### src/rtl/fetch_unit.sv
// Instruction fetch front end: owns the PC, fetches words over req/ack and
// issues them to the decoder over valid/ready, folding jump/branch back into the PC.
module fetch_unit #(
  parameter int PC_W     = 8,
  parameter int RESET_PC = 0,
  parameter int INSTR_W  = 16
) (
  input  logic               clk,
  input  logic               rst_n,
  input  logic               run,
  output logic               imem_req,
  output logic [PC_W-1:0]    imem_addr,
  input  logic               imem_ack,
  input  logic [INSTR_W-1:0] imem_data,
  output logic [INSTR_W-1:0] instr,
  output logic [3:0]         op,
  output logic               instr_valid,
  input  logic               instr_ready,
  input  logic               jump,
  input  logic               branch,
  output logic [PC_W-1:0]    pc,
  output logic               halted,
  output logic [15:0]        retired
);

  localparam logic [PC_W-1:0] RESET_PC_L = RESET_PC[PC_W-1:0];

  typedef enum logic [1:0] {
    S_IDLE  = 2'd0,
    S_FETCH = 2'd1,
    S_ISSUE = 2'd2,
    S_HALT  = 2'd3
  } state_t;

  state_t             state_q;
  logic [PC_W-1:0]    pc_q;
  logic [PC_W-1:0]    pc_d;
  logic [INSTR_W-1:0] instr_q;
  logic               valid_q;
  logic               req_q;
  logic               halted_q;
  logic [15:0]        retired_q;

  logic [15:0] pc_ext_s;
  logic [15:0] off_ext_s;
  logic [15:0] br_sum_s;
  logic        accept_s;
  logic        halt_op_s;

  // Branch arithmetic is done at 16 bits and truncated, giving modulo-2^PC_W wrap.
  assign pc_ext_s  = {{(16-PC_W){1'b0}}, pc_q};
  assign off_ext_s = {{10{instr_q[5]}}, instr_q[5:0]};
  assign br_sum_s  = pc_ext_s + 16'd1 + off_ext_s;
  assign accept_s  = valid_q & instr_ready;
  assign halt_op_s = (instr_q[INSTR_W-1 -: 4] == 4'b1111);

  // Next-PC selection: jump beats branch beats sequential.
  always_comb begin
    pc_d = pc_q + {{(PC_W-1){1'b0}}, 1'b1};
    if (jump) begin
      pc_d = instr_q[PC_W-1:0];
    end else if (branch) begin
      pc_d = br_sum_s[PC_W-1:0];
    end else begin
      pc_d = pc_q + {{(PC_W-1){1'b0}}, 1'b1};
    end
  end

  // Sequencer FSM with all handshake outputs registered.
  always_ff @(posedge clk or negedge rst_n) begin
    if (!rst_n) begin
      state_q   <= S_IDLE;
      pc_q      <= RESET_PC_L;
      instr_q   <= {INSTR_W{1'b0}};
      valid_q   <= 1'b0;
      req_q     <= 1'b0;
      halted_q  <= 1'b0;
      retired_q <= 16'd0;
    end else begin
      case (state_q)
        S_IDLE: begin
          if (run) begin
            state_q <= S_FETCH;
            req_q   <= 1'b1;
          end else begin
            req_q   <= 1'b0;
          end
        end
        S_FETCH: begin
          if (imem_ack) begin
            instr_q <= imem_data;
            valid_q <= 1'b1;
            req_q   <= 1'b0;
            state_q <= S_ISSUE;
          end
        end
        S_ISSUE: begin
          if (accept_s) begin
            retired_q <= retired_q + 16'd1;
            valid_q   <= 1'b0;
            if (halt_op_s) begin
              state_q  <= S_HALT;
              halted_q <= 1'b1;
            end else begin
              pc_q <= pc_d;
              if (run) begin
                state_q <= S_FETCH;
                req_q   <= 1'b1;
              end else begin
                state_q <= S_IDLE;
              end
            end
          end
        end
        S_HALT: begin
          req_q    <= 1'b0;
          valid_q  <= 1'b0;
          halted_q <= 1'b1;
        end
        default: begin
          state_q <= S_IDLE;
          req_q   <= 1'b0;
          valid_q <= 1'b0;
        end
      endcase
    end
  end

  assign imem_req    = req_q;
  assign imem_addr   = pc_q;
  assign instr       = instr_q;
  assign op          = instr_q[INSTR_W-1 -: 4];
  assign instr_valid = valid_q;
  assign pc          = pc_q;
  assign halted      = halted_q;
  assign retired     = retired_q;

endmodule

### config.mk
export PLATFORM = ihp-sg13g2
export DESIGN_NAME = fetch_unit
export DESIGN_NICKNAME = d
export VERILOG_FILES = /design/src/rtl/fetch_unit.sv
export SDC_FILE = /design/constraint.sdc
export NUM_CORES = 1
export LEC_CHECK = 0
export ABC_AREA = 1
export BUFFER_PORTS_ARGS = -buffer_cell sg13g2_buf_2
export CORE_ASPECT_RATIO = 0.8
export CORE_MARGIN = 20
export CORE_UTILIZATION = 47
export DETAILED_ROUTE_END_ITERATION = 10
export PLACE_DENSITY_LB_ADDON = 0.2
export SYNTH_ARGS = -nofsm -noshare
export SYNTH_HDL_FRONTEND = slang
export SYNTH_SLANG_ARGS = --single-unit
### constraint.sdc
create_clock -name clk -period 1.35 [get_ports clk]
set_input_delay 0.135 -clock clk [delete_from_list [all_inputs] [get_ports clk]]
set_output_delay 0.135 -clock clk [all_outputs]
set_load 0.01 [all_outputs]
==> flow_metrics.py, run 1 <==
metrics = {
    "status": {
        "status": "finished with violations",
        "violations": "negative setup slack",
    },
    "floorplanning": {
        "pin_count": 78,
        "die_y_um": 125,
        "die_area_um2": 18200,
        "coreArea_um2": 8380,
        "fp-row-count": 21,
        "initial_core_util": 0.504,
        "tap_cells": 0,
        "die_w_um": 146,
    },
    "critical_path": {
        "cp_max_fo": 2,
        "worst-setup-path-type": "reg -> reg",
        "worstSetupEndpointType": "register",
        "cp.required_ps": 1460,
        "critPathArrivalTime_ps": 1470,
        "r2r_start": "state_q[0]$_DFFE_PN0P_",
        "crit_start": "state_q[0]$_DFFE_PN0P_",
        "start_kind": "register",
    },
    "layout": {
        "final_cell_mix": "buf_2 (82), buf_1 (47), dfrbpq_1 (37)",
        "design_area_um2": 5390,
        "final_common_cell": "buf_2",
        "n_antenna_cell": 0,
        "multi_input_area_um2": 1750,
        "fillers": 465,
        "fin_nets": 405,
        "final_layout_size_suffix_gt1_frac": 0.315,
        "syn_to_final_growth_pct": 27.7,
        "regArea_um2": 2220,
    },
    "cts": {
        "h-tree-depth": 3,
        "clk_latency_ps": 230,
        "cts_max_path_buffers": 2,
        "cts_tree": "built",
        "cts_made_buffers": 9,
        "cts.sinks": 45,
        "clk_pin_slew_worst_paths_ps": 50,
        "cts_root_buf": "buf_4",
    },
    "yosys": {
        "synth_comb_area_leader": "simple AND/OR/NAND/NOR gates",
        "synth_cell_types": 24,
        "ys_seq_area_frac": 0.522,
        "yosys_warnings": 1,
        "muxShareOfSynthArea": 0.0515,
        "synth_nets": 285,
        "yosys.area_share.simple": 0.183,
        "synth_xor_area_frac": 0.0687,
        "synth_area_um2": 4220,
        "synth_compound_gate_area_share": 0.103,
        "synth_cells": 262,
        "ys_ff_latch": 45,
        "avgSynthCellArea_um2": 16.1,
    },
    "timing": {
        "slew_viol_final": 0,
        "finalHoldViolations": 0,
        "period_minus_slack_ps": 1360,
        "finalCritPeriodShare": 1.01,
        "fin_setup_tns_ps": -11.5,
        "tightest_slew_ps": 246,
        "fmax_mhz": 734,
        "setup_ws_ps": -11.5,
        "fanout_violations": 0,
        "finalSetupViolations": 1,
        "grt_setup_unrepaired": "true",
        "skew_ps": 7.88,
        "slew_headroom": 0.902,
    },
    "worst_hold_path": {
        "min_from": "imem_data[7]",
        "hold_class": "in -> reg",
    },
    "power_and_ir_drop": {
        "switching_power_uw": 1630,
        "power_frac_seq": 0.508,
        "p_per_area_nw_per_um2": 979,
        "sw_frac_of_total": 0.308,
        "ir_drop_mv": 8.64,
        "p_leak_uw": 0.211,
        "internal_power_uw": 3660,
        "pwr-share-comb": 0.379,
        "p_clk_frac": 0.113,
    },
    "place": {
        "pre_cts_ws_ps": 11.1,
        "io_buffer_count": 77,
        "hpwl_um": 7170,
        "placed_cell_area_um2": 5110,
        "gp_congestion": 0.521,
    },
    "global_route": {
        "grt_usage": 0.0668,
        "grt_max_degree": 9,
        "grt_pass1_vias": 2149,
        "grt.overflow.total": 0,
        "antenna_found_initial": 0,
        "grt_first_pass_wirelength_um": 13700,
    },
    "drt": {
        "drtIter0Drc": 75,
        "wl_um": 8810,
        "avgRoutedWirePerCell_um": 22.8,
        "drc": 0,
        "final_antenna_net_count": 0,
        "drtPass1Iterations": 4,
        "vias": 2072,
        "viasPerCell": 5.35,
    },
    "run": {
        "drv_cap": 0,
    },
}
-- synth_stat cells (all sizes together) --
library cell / count / area share
a21oi: 26 / 0.056
inv: 32 / 0.045
o21ai: 18 / 0.039
nand4: 1 / 0.0026
nand3b: 1 / 0.0030
buf: 16 / 0.027
mux2: 12 / 0.052
nand2b: 3 / 0.0064
a21o: 2 / 0.0060
xnor2: 10 / 0.034
nand2: 40 / 0.074
a22oi: 1 / 0.0026
xor2: 10 / 0.034
nor2b: 9 / 0.022
nand3: 16 / 0.034
nor2: 14 / 0.024
dfrbpq: 45 / 0.52
nor3: 5 / 0.014
and2: 1 / 0.0021
-- cell type report --
| cell class | instances | share of cell area |
|---|---|---|
| clock buffers | 13 | 0.0296 |
| clock inverters | 3 | 0.00303 |
| inverters | 32 | 0.0353 |
| multi-input cells | 169 | 0.325 |
| flip-flops and latches | 45 | 0.412 |
| repair buffers | 125 | 0.196 |
-- stage by stage --
stage	util	total power (µW)	hold slack, ps	cells
detailed placement	0.610	4590	270	364
global route	0.643	5620	63.4	387
CTS	0.631	5180	66.1	380
floorplan	-	3780	232	262
finish	0.643	5280	80.8	387
global placement	0.610	4540	270	364
-- routing by layer --
metal / track usage / up-vias / wire length, µm / share of wire
Metal3: 0.107 / 36 / 3920 / 0.45
Metal2: 0.167 / 917 / 4740 / 0.54
Metal5: 0 / - / 0 / 0
Metal1: - / 1119 / - / -
Metal4: 0 / 0 / 138 / 0.016
-- worst max-delay path, cell delays in order, from the launching register on --
cell	delay, ps
dfrbpq_2	210
inv_8	30
nand2_2	50
nor3_2	90
nand2_2	80
nor3_2	100
nand2_2	80
nor2b_2	70
nand2_2	60
nor2b_2	60
nand2_2	60
nor2b_2	60
nand2_2	60
inv_2	40
nand3_1	100
xnor2_1	110
-- power by group through the flow --
stage / sequential, µW / combinational (µW) / clock, µW
6_report: 2680 / 2000 / 596
5_1_grt: 2740 / 2230 / 653
4_1_cts: 2670 / 1900 / 610
3_5_place_dp: 2700 / 1890 / 0
3_3_place_gp: 2680 / 1860 / 0
2_1_floorplan: 2750 / 1030 / 0
-- path summary, 6_finish.rpt --
kind | slack [ps] | cells after the start | endpoint
max | -10 | 15 | retired[15]$_DFFE_PN0P_
min | 80 | 3 | instr[7]$_DFFE_PN0P_
max reg2reg | -10 | 15 | retired[15]$_DFFE_PN0P_
min reg2reg | 280 | 1 | retired[15]$_DFFE_PN0P_
max in group asynchronous | 740 | 3 | instr[5]$_DFFE_PN0P_
min in group asynchronous | 150 | 1 | instr[8]$_DFFE_PN0P_
-- cells by family after synthesis --
logic type,after synthesis
AND/OR/NAND/NOR,90
buffers and inverters,48
AO/OA/AOI/OAI,47
flip-flops,45
XOR/XNOR,20
multiplexers,12
-- registers in the layout (all words and copies together), names as in the netlist --
| register | cells |
|---|---|
| imem_addr | 8 |
| instr_valid | 1 |
| retired | 16 |
| state_q | 2 |
| imem_req | 1 |
| halted | 1 |
| instr | 16 |
-- timing repair --
item | CTS | global route
setup endpoints to repair | 1 | 8
hold buffers | 0 | 0
hold endpoints to repair | 0 | 0
setup buffers | 0 | 8
gates resized for setup | 0 | 17
pin swaps | 0 | 5
No activity file was read; power rests on OpenSTA's default activity.
==> run 2: changes to the inputs <==
Settings changed: MAX_ROUTING_LAYER set to Metal4.
==> run 2 against run 1 <==
Effect of this change: the run still ends with negative setup slack unresolved; design area is 0.27% lower; critical path depth stayed put; sequential share of layout area is 0.11 points higher; register-to-register slack hardly changed; core utilization is 0.17 points lower; wire length is 0.20% lower; critical endpoint unchanged.
==> flow_metrics.py, run 2 (synthesis results as in run 1) <==
metrics = {
    "drt": {
        "wl_um": 8790,
        "drtIter0Drc": 88,
        "final_antenna_net_count": 0,
        "vias": 2071,
        "viasPerCell": 5.37,
        "avgRoutedWirePerCell_um": 22.8,
        "drtPass1Iterations": 4,
        "drc": 0,
    },
    "critical_path": {
        "crit_top_cell": "nand2_2",
        "path_cells": "inv_8 -> nand2_2 -> nor3_2 -> nand2_2 -> nor3_2 -> nand2_2 -> nor2b_2 -> nand2_2 -> nor2b_2 -> nand2_2 -> nor2b_2 -> nand2_2 -> inv_2 -> nand3_1 -> xnor2_1",
        "max_stage_delay_ps": 210,
        "cp_max_fo": 2,
        "start_kind": "register",
        "crit_buf_inv": 2,
        "cp.required_ps": 1460,
        "worst-setup-path-type": "reg -> reg",
        "critPathArrivalTime_ps": 1470,
        "crit_slowest_cell": "dfrbpq_2",
        "path_delay_family": "simple AND/OR/NAND/NOR gates",
        "worstSetupEndpointType": "register",
    },
    "timing": {
        "finalCritPeriodShare": 1.01,
        "finalSetupViolations": 1,
        "grt_setup_unrepaired": "true",
        "fanout_violations": 0,
        "tightest_slew_ps": 234,
        "hold-worst-slack_ps": 80.7,
        "skew_ps": 7.26,
        "fmax_mhz": 735,
        "period_minus_slack_ps": 1360,
        "slew_headroom": 0.907,
        "fin_setup_tns_ps": -11.0,
        "finalHoldViolations": 0,
        "slew_viol_final": 0,
        "setup_ws_ps": -11.0,
    },
    "layout": {
        "fin_nets": 404,
        "syn_to_final_growth_pct": 27.3,
        "final_common_cell": "buf_2",
        "n_antenna_cell": 0,
        "multi_input_area_um2": 1750,
        "fillers": 461,
        "regArea_um2": 2220,
        "final_layout_size_suffix_gt1_frac": 0.311,
        "final_cell_mix": "buf_2 (81), buf_1 (47), dfrbpq_1 (37)",
        "design_area_um2": 5380,
    },
    "cts": {
        "cts.sinks": 45,
        "h-tree-depth": 3,
        "ctsHoldBuffers": 0,
        "cts_tree": "built",
        "cts_max_path_buffers": 2,
        "cts_made_buffers": 9,
        "clk_pin_slew_worst_paths_ps": 50,
        "clk_latency_ps": 230,
        "cts_root_buf": "buf_4",
    },
    "worst_hold_path": {
        "hold_class": "in -> reg",
    },
    "global_route": {
        "grt_pass1_vias": 2166,
        "grt_max_degree": 9,
        "grt.overflow.total": 0,
        "grt_usage": 0.0932,
        "antenna_found_initial": 0,
        "grt_first_pass_wirelength_um": 13700,
    },
    "place": {
        "placed_cell_area_um2": 5110,
        "hpwl_um": 7170,
        "io_buffer_count": 77,
        "gp_congestion": 0.647,
    },
    "power_and_ir_drop": {
        "p_leak_uw": 0.213,
        "p_per_area_nw_per_um2": 975,
        "ir_drop_mv": 8.67,
        "total_power_uw": 5240,
    },
    "status": {
        "status": "finished with violations",
        "violations": "negative setup slack",
    },
    "floorplanning": {
        "fp-row-count": 21,
        "pin_count": 78,
        "die_area_um2": 18200,
        "initial_core_util": 0.504,
        "die_y_um": 125,
        "coreArea_um2": 8380,
        "tap_cells": 0,
        "die_w_um": 146,
    },
    "run": {
        "drv_cap": 0,
    },
}
[run 2: routing by layer]
metal   global-route usage  share of wire  routed length, µm  vias to the layer above
Metal1                   -              -                  -                     1115
Metal2               0.167           0.54               4720                      924
Metal3               0.108           0.44               3900                       32
Metal4                   0          0.019                170                        0
Metal5                   -              0                  0                        -
[run 2: worst paths after layout]
path	cells after the start	to	start	slack (ps)
setup / recovery	15	retired[15]$_DFFE_PN0P_	state_q[0]$_DFFE_PN0P_	-10
hold / removal	3	instr[2]$_DFFE_PN0P_	imem_data[2]	80
setup reg to reg	15	retired[15]$_DFFE_PN0P_	state_q[0]$_DFFE_PN0P_	-10
hold reg to reg	1	retired[15]$_DFFE_PN0P_	retired[15]$_DFFE_PN0P_	280
max in group asynchronous	3	instr[5]$_DFFE_PN0P_	rst_n	730
min in group asynchronous	1	instr[8]$_DFFE_PN0P_	rst_n	150
[run 2: layout make-up]
| cell class | instances | area share |
|---|---|---|
| sequential | 45 | 0.413 |
| timing repair buffer | 124 | 0.195 |
| inverter | 32 | 0.0354 |
| multi-input combinational | 169 | 0.325 |
| clock inverter | 3 | 0.00304 |
| clock buffer | 13 | 0.0297 |
[run 2: power breakdown]
part,switching [µW],internal [µW]
Combinational,1050,923
Clock,307,285
Sequential,250,2430
[run 2: metrics by stage]
stage          instances  setup slack [ps]   util
4_1_cts              380             -11.3  0.631
2_1_floorplan        262             -91.6      -
3_3_place_gp         364              54.3  0.610
5_1_grt              386              -133  0.642
3_5_place_dp         364              11.1  0.610
6_report             386             -11.0  0.642
[run 2: worst min-delay path: cells and delay by family]
kind	cells	cell delay [ps]
buffers and inverters	1	60
AOI/OAI and AO/OA	1	30
and+or+nand+nor	1	60
[run 2: timing repair]
action | in CTS | in global routing
setup buffers | 0 | 7
resized for setup | 0 | 15
pin swaps | 0 | 7
setup endpoints to repair | 1 | 8
==> run 3: changes to the inputs <==
--- a/config.mk
+++ b/config.mk
@@ -10,4 +10,3 @@
 export CORE_ASPECT_RATIO = 0.8
-export CORE_MARGIN = 20
-export CORE_UTILIZATION = 47
+export CORE_UTILIZATION = 52
 export DETAILED_ROUTE_END_ITERATION = 10
==> constraint.sdc (replaced) <==
create_clock -name clk -period 1.27 [get_ports clk]
set_input_delay 0 -clock clk [delete_from_list [all_inputs] [get_ports clk]]
set_output_delay 0 -clock clk [all_outputs]
set_load 0.01 [all_outputs]
==> run 3 against run 2 <==
Effect of this change: the run still ends with negative setup slack unresolved; fmax is 11% lower; highest routed layer unchanged; via count is 10% higher; clock skew is 3.5 ps higher; die area is 14% lower.
==> flow_metrics.py, run 3 (synthesis results as in run 1) <==
metrics = {
    "layout": {
        "final_common_cell": "buf_2",
        "n_antenna_cell": 0,
        "design_area_um2": 5950,
        "syn_to_final_growth_pct": 40.9,
        "fillers": 325,
        "final_layout_size_suffix_gt1_frac": 0.316,
        "stdcell_count": 433,
        "final_cell_mix": "buf_2 (84), buf_1 (72), dfrbpq_1 (39)",
        "fin_nets": 451,
    },
    "critical_path": {
        "crit_end": "retired[15]$_DFFE_PN0P_",
        "crit_slowest_cell": "dfrbpq_2",
        "r2r_slack_ps": -250,
        "worstSetupEndpointType": "register",
        "max_stage_delay_ps": 210,
        "start_kind": "register",
        "path_cells": "inv_8 -> nand2_2 -> nor3_2 -> nand2_2 -> nor3_2 -> nand2_2 -> nor2b_2 -> nand2_2 -> nor2b_2 -> nand2_2 -> nor2b_2 -> nand2_2 -> inv_2 -> nand3_1 -> xnor2_1",
        "worst-setup-path-type": "reg -> reg",
        "cp_max_fo": 2,
        "cp.required_ps": 1370,
        "crit_start": "state_q[0]$_DFFE_PN0P_",
        "crit_top_cell": "nand2_2",
        "r2r_start": "state_q[0]$_DFFE_PN0P_",
        "timing.rr.end": "retired[15]$_DFFE_PN0P_",
        "critPathArrivalTime_ps": 1630,
        "worst-r2r-cell-count": 15,
    },
    "power_and_ir_drop": {
        "p_leak_uw": 0.147,
        "p_per_area_nw_per_um2": 981,
        "total_power_uw": 5840,
        "ir_drop_mv": 12.8,
    },
    "cts": {
        "cts.sinks": 45,
        "cts_max_path_buffers": 2,
        "clk_latency_ps": 230,
        "h-tree-depth": 3,
        "cts_tree": "built",
        "clk_pin_slew_worst_paths_ps": 50,
        "cts_root_buf": "buf_4",
        "cts_made_buffers": 9,
    },
    "global_route": {
        "grt_usage": 0.119,
        "grt_max_degree": 9,
        "grt.overflow.total": 0,
        "grt_pass1_vias": 2360,
        "antenna_found_initial": 0,
        "grt_first_pass_wirelength_um": 15300,
    },
    "timing": {
        "slew_viol_final": 0,
        "fin_setup_tns_ps": -989,
        "tightest_slew_ps": 257,
        "slew_headroom": 0.898,
        "period_minus_slack_ps": 1520,
        "fmax_mhz": 656,
        "finalCritPeriodShare": 1.20,
        "finalHoldViolations": 0,
        "skew_ps": 10.7,
        "fanout_violations": 0,
        "finalSetupViolations": 9,
        "grt_setup_unrepaired": "true",
        "setup_ws_ps": -254,
    },
    "worst_hold_path": {
        "hold_class": "in -> reg",
        "min_from": "jump",
    },
    "place": {
        "pre_cts_ws_ps": -119,
        "gp_congestion": 0.631,
        "placed_cell_area_um2": 5230,
        "io_buffer_count": 77,
        "hpwl_um": 7010,
        "dp.cells": 378,
    },
    "drt": {
        "wl_um": 9770,
        "drtPass1Iterations": 4,
        "drc": 0,
        "vias": 2282,
        "viasPerCell": 5.27,
        "final_antenna_net_count": 0,
        "avgRoutedWirePerCell_um": 22.6,
        "drtIter0Drc": 140,
    },
    "floorplanning": {
        "pin_count": 78,
        "die_w_um": 136,
        "die_y_um": 116,
        "fp-row-count": 20,
        "initial_core_util": 0.557,
        "coreArea_um2": 7580,
        "die_area_um2": 15700,
        "tap_cells": 0,
    },
    "run": {
        "drv_cap": 0,
    },
    "status": {
        "violations": "negative setup slack",
        "status": "finished with violations",
    },
}
-- run 3: changes by cell type in the layout (fill, tap and decap cells not counted), moves of 3 or more --
| cell | change |
|---|---|
| nor2_1 | -6 |
| inv_1 | -4 |
| dlygate4sd3_1 | +17 |
| inv_2 | +4 |
| buf_1 | +25 |
| nor2_2 | +6 |
| buf_2 | +3 |
-- run 3: critical path, delay by kind of cell (launching register included) --
family / cells / cell delay (ps)
simple gates: 12 / 980
flops: 1 / 210
xor+xnor: 1 / 130
buf+inv: 2 / 60
-- run 3: how the worst min path moves through the flow --
stage | endpoint | slack (ps) | cells after the start
after floorplan | halted$_DFFE_PN0P_ | 100 | 0
after global placement | instr[5]$_DFFE_PN0P_ | 180 | 3
after detailed placement | instr[2]$_DFFE_PN0P_ | 180 | 3
after CTS | imem_addr[0]$_DFFE_PN0P_ | 0.4 | 3
after global routing | imem_addr[0]$_DFFE_PN0P_ | 10 | 3
final | imem_addr[0]$_DFFE_PN0P_ | 20 | 3
-- run 3: power breakdown --
group / total (µW) / internal (µW) / switching (µW)
Sequential: 2870 / 2580 / 293
Combinational: 2330 / 1120 / 1220
Clock: 630 / 303 / 327
Total: 5840 / 4000 / 1840
-- run 3: through the flow --
stage / util / hold slack, ps
after floorplan: - / 97.0
after global placement: 0.690 / 175
after detailed placement: 0.690 / 180
after CTS: 0.783 / 0.379
after global routing: 0.784 / 10.1
final: 0.784 / 16.2
-- run 3: routing by layer --
| metal | track usage | vias to the layer above | wire length, µm |
|---|---|---|---|
| Metal1 | - | 1219 | - |
| Metal2 | 0.229 | 1003 | 5410 |
| Metal3 | 0.126 | 60 | 3980 |
| Metal4 | 0.00114 | 0 | 376 |
| Metal5 | - | - | 0 |
-- run 3: timing repair --
| action | 4_1_cts | 5_1_grt |
|---|---|---|
| endpoints found under the setup margin | 6 | 19 |
| resized for setup | 19 | 14 |
| pin swaps | 6 | 11 |
| setup buffers | 28 | 6 |
| hold buffers | 17 | 0 |
| hold endpoints to repair | 19 | 0 |
-- run 3: final cells by class --
type | count | area (µm²) | area share
Multi-Input combinational cell | 169 | 1790 | 0.301
Clock inverter | 3 | 16.3 | 0.00274
Clock buffer | 13 | 160 | 0.0268
Inverter | 32 | 198 | 0.0332
Sequential cell | 45 | 2220 | 0.372
Timing Repair Buffer | 171 | 1570 | 0.264
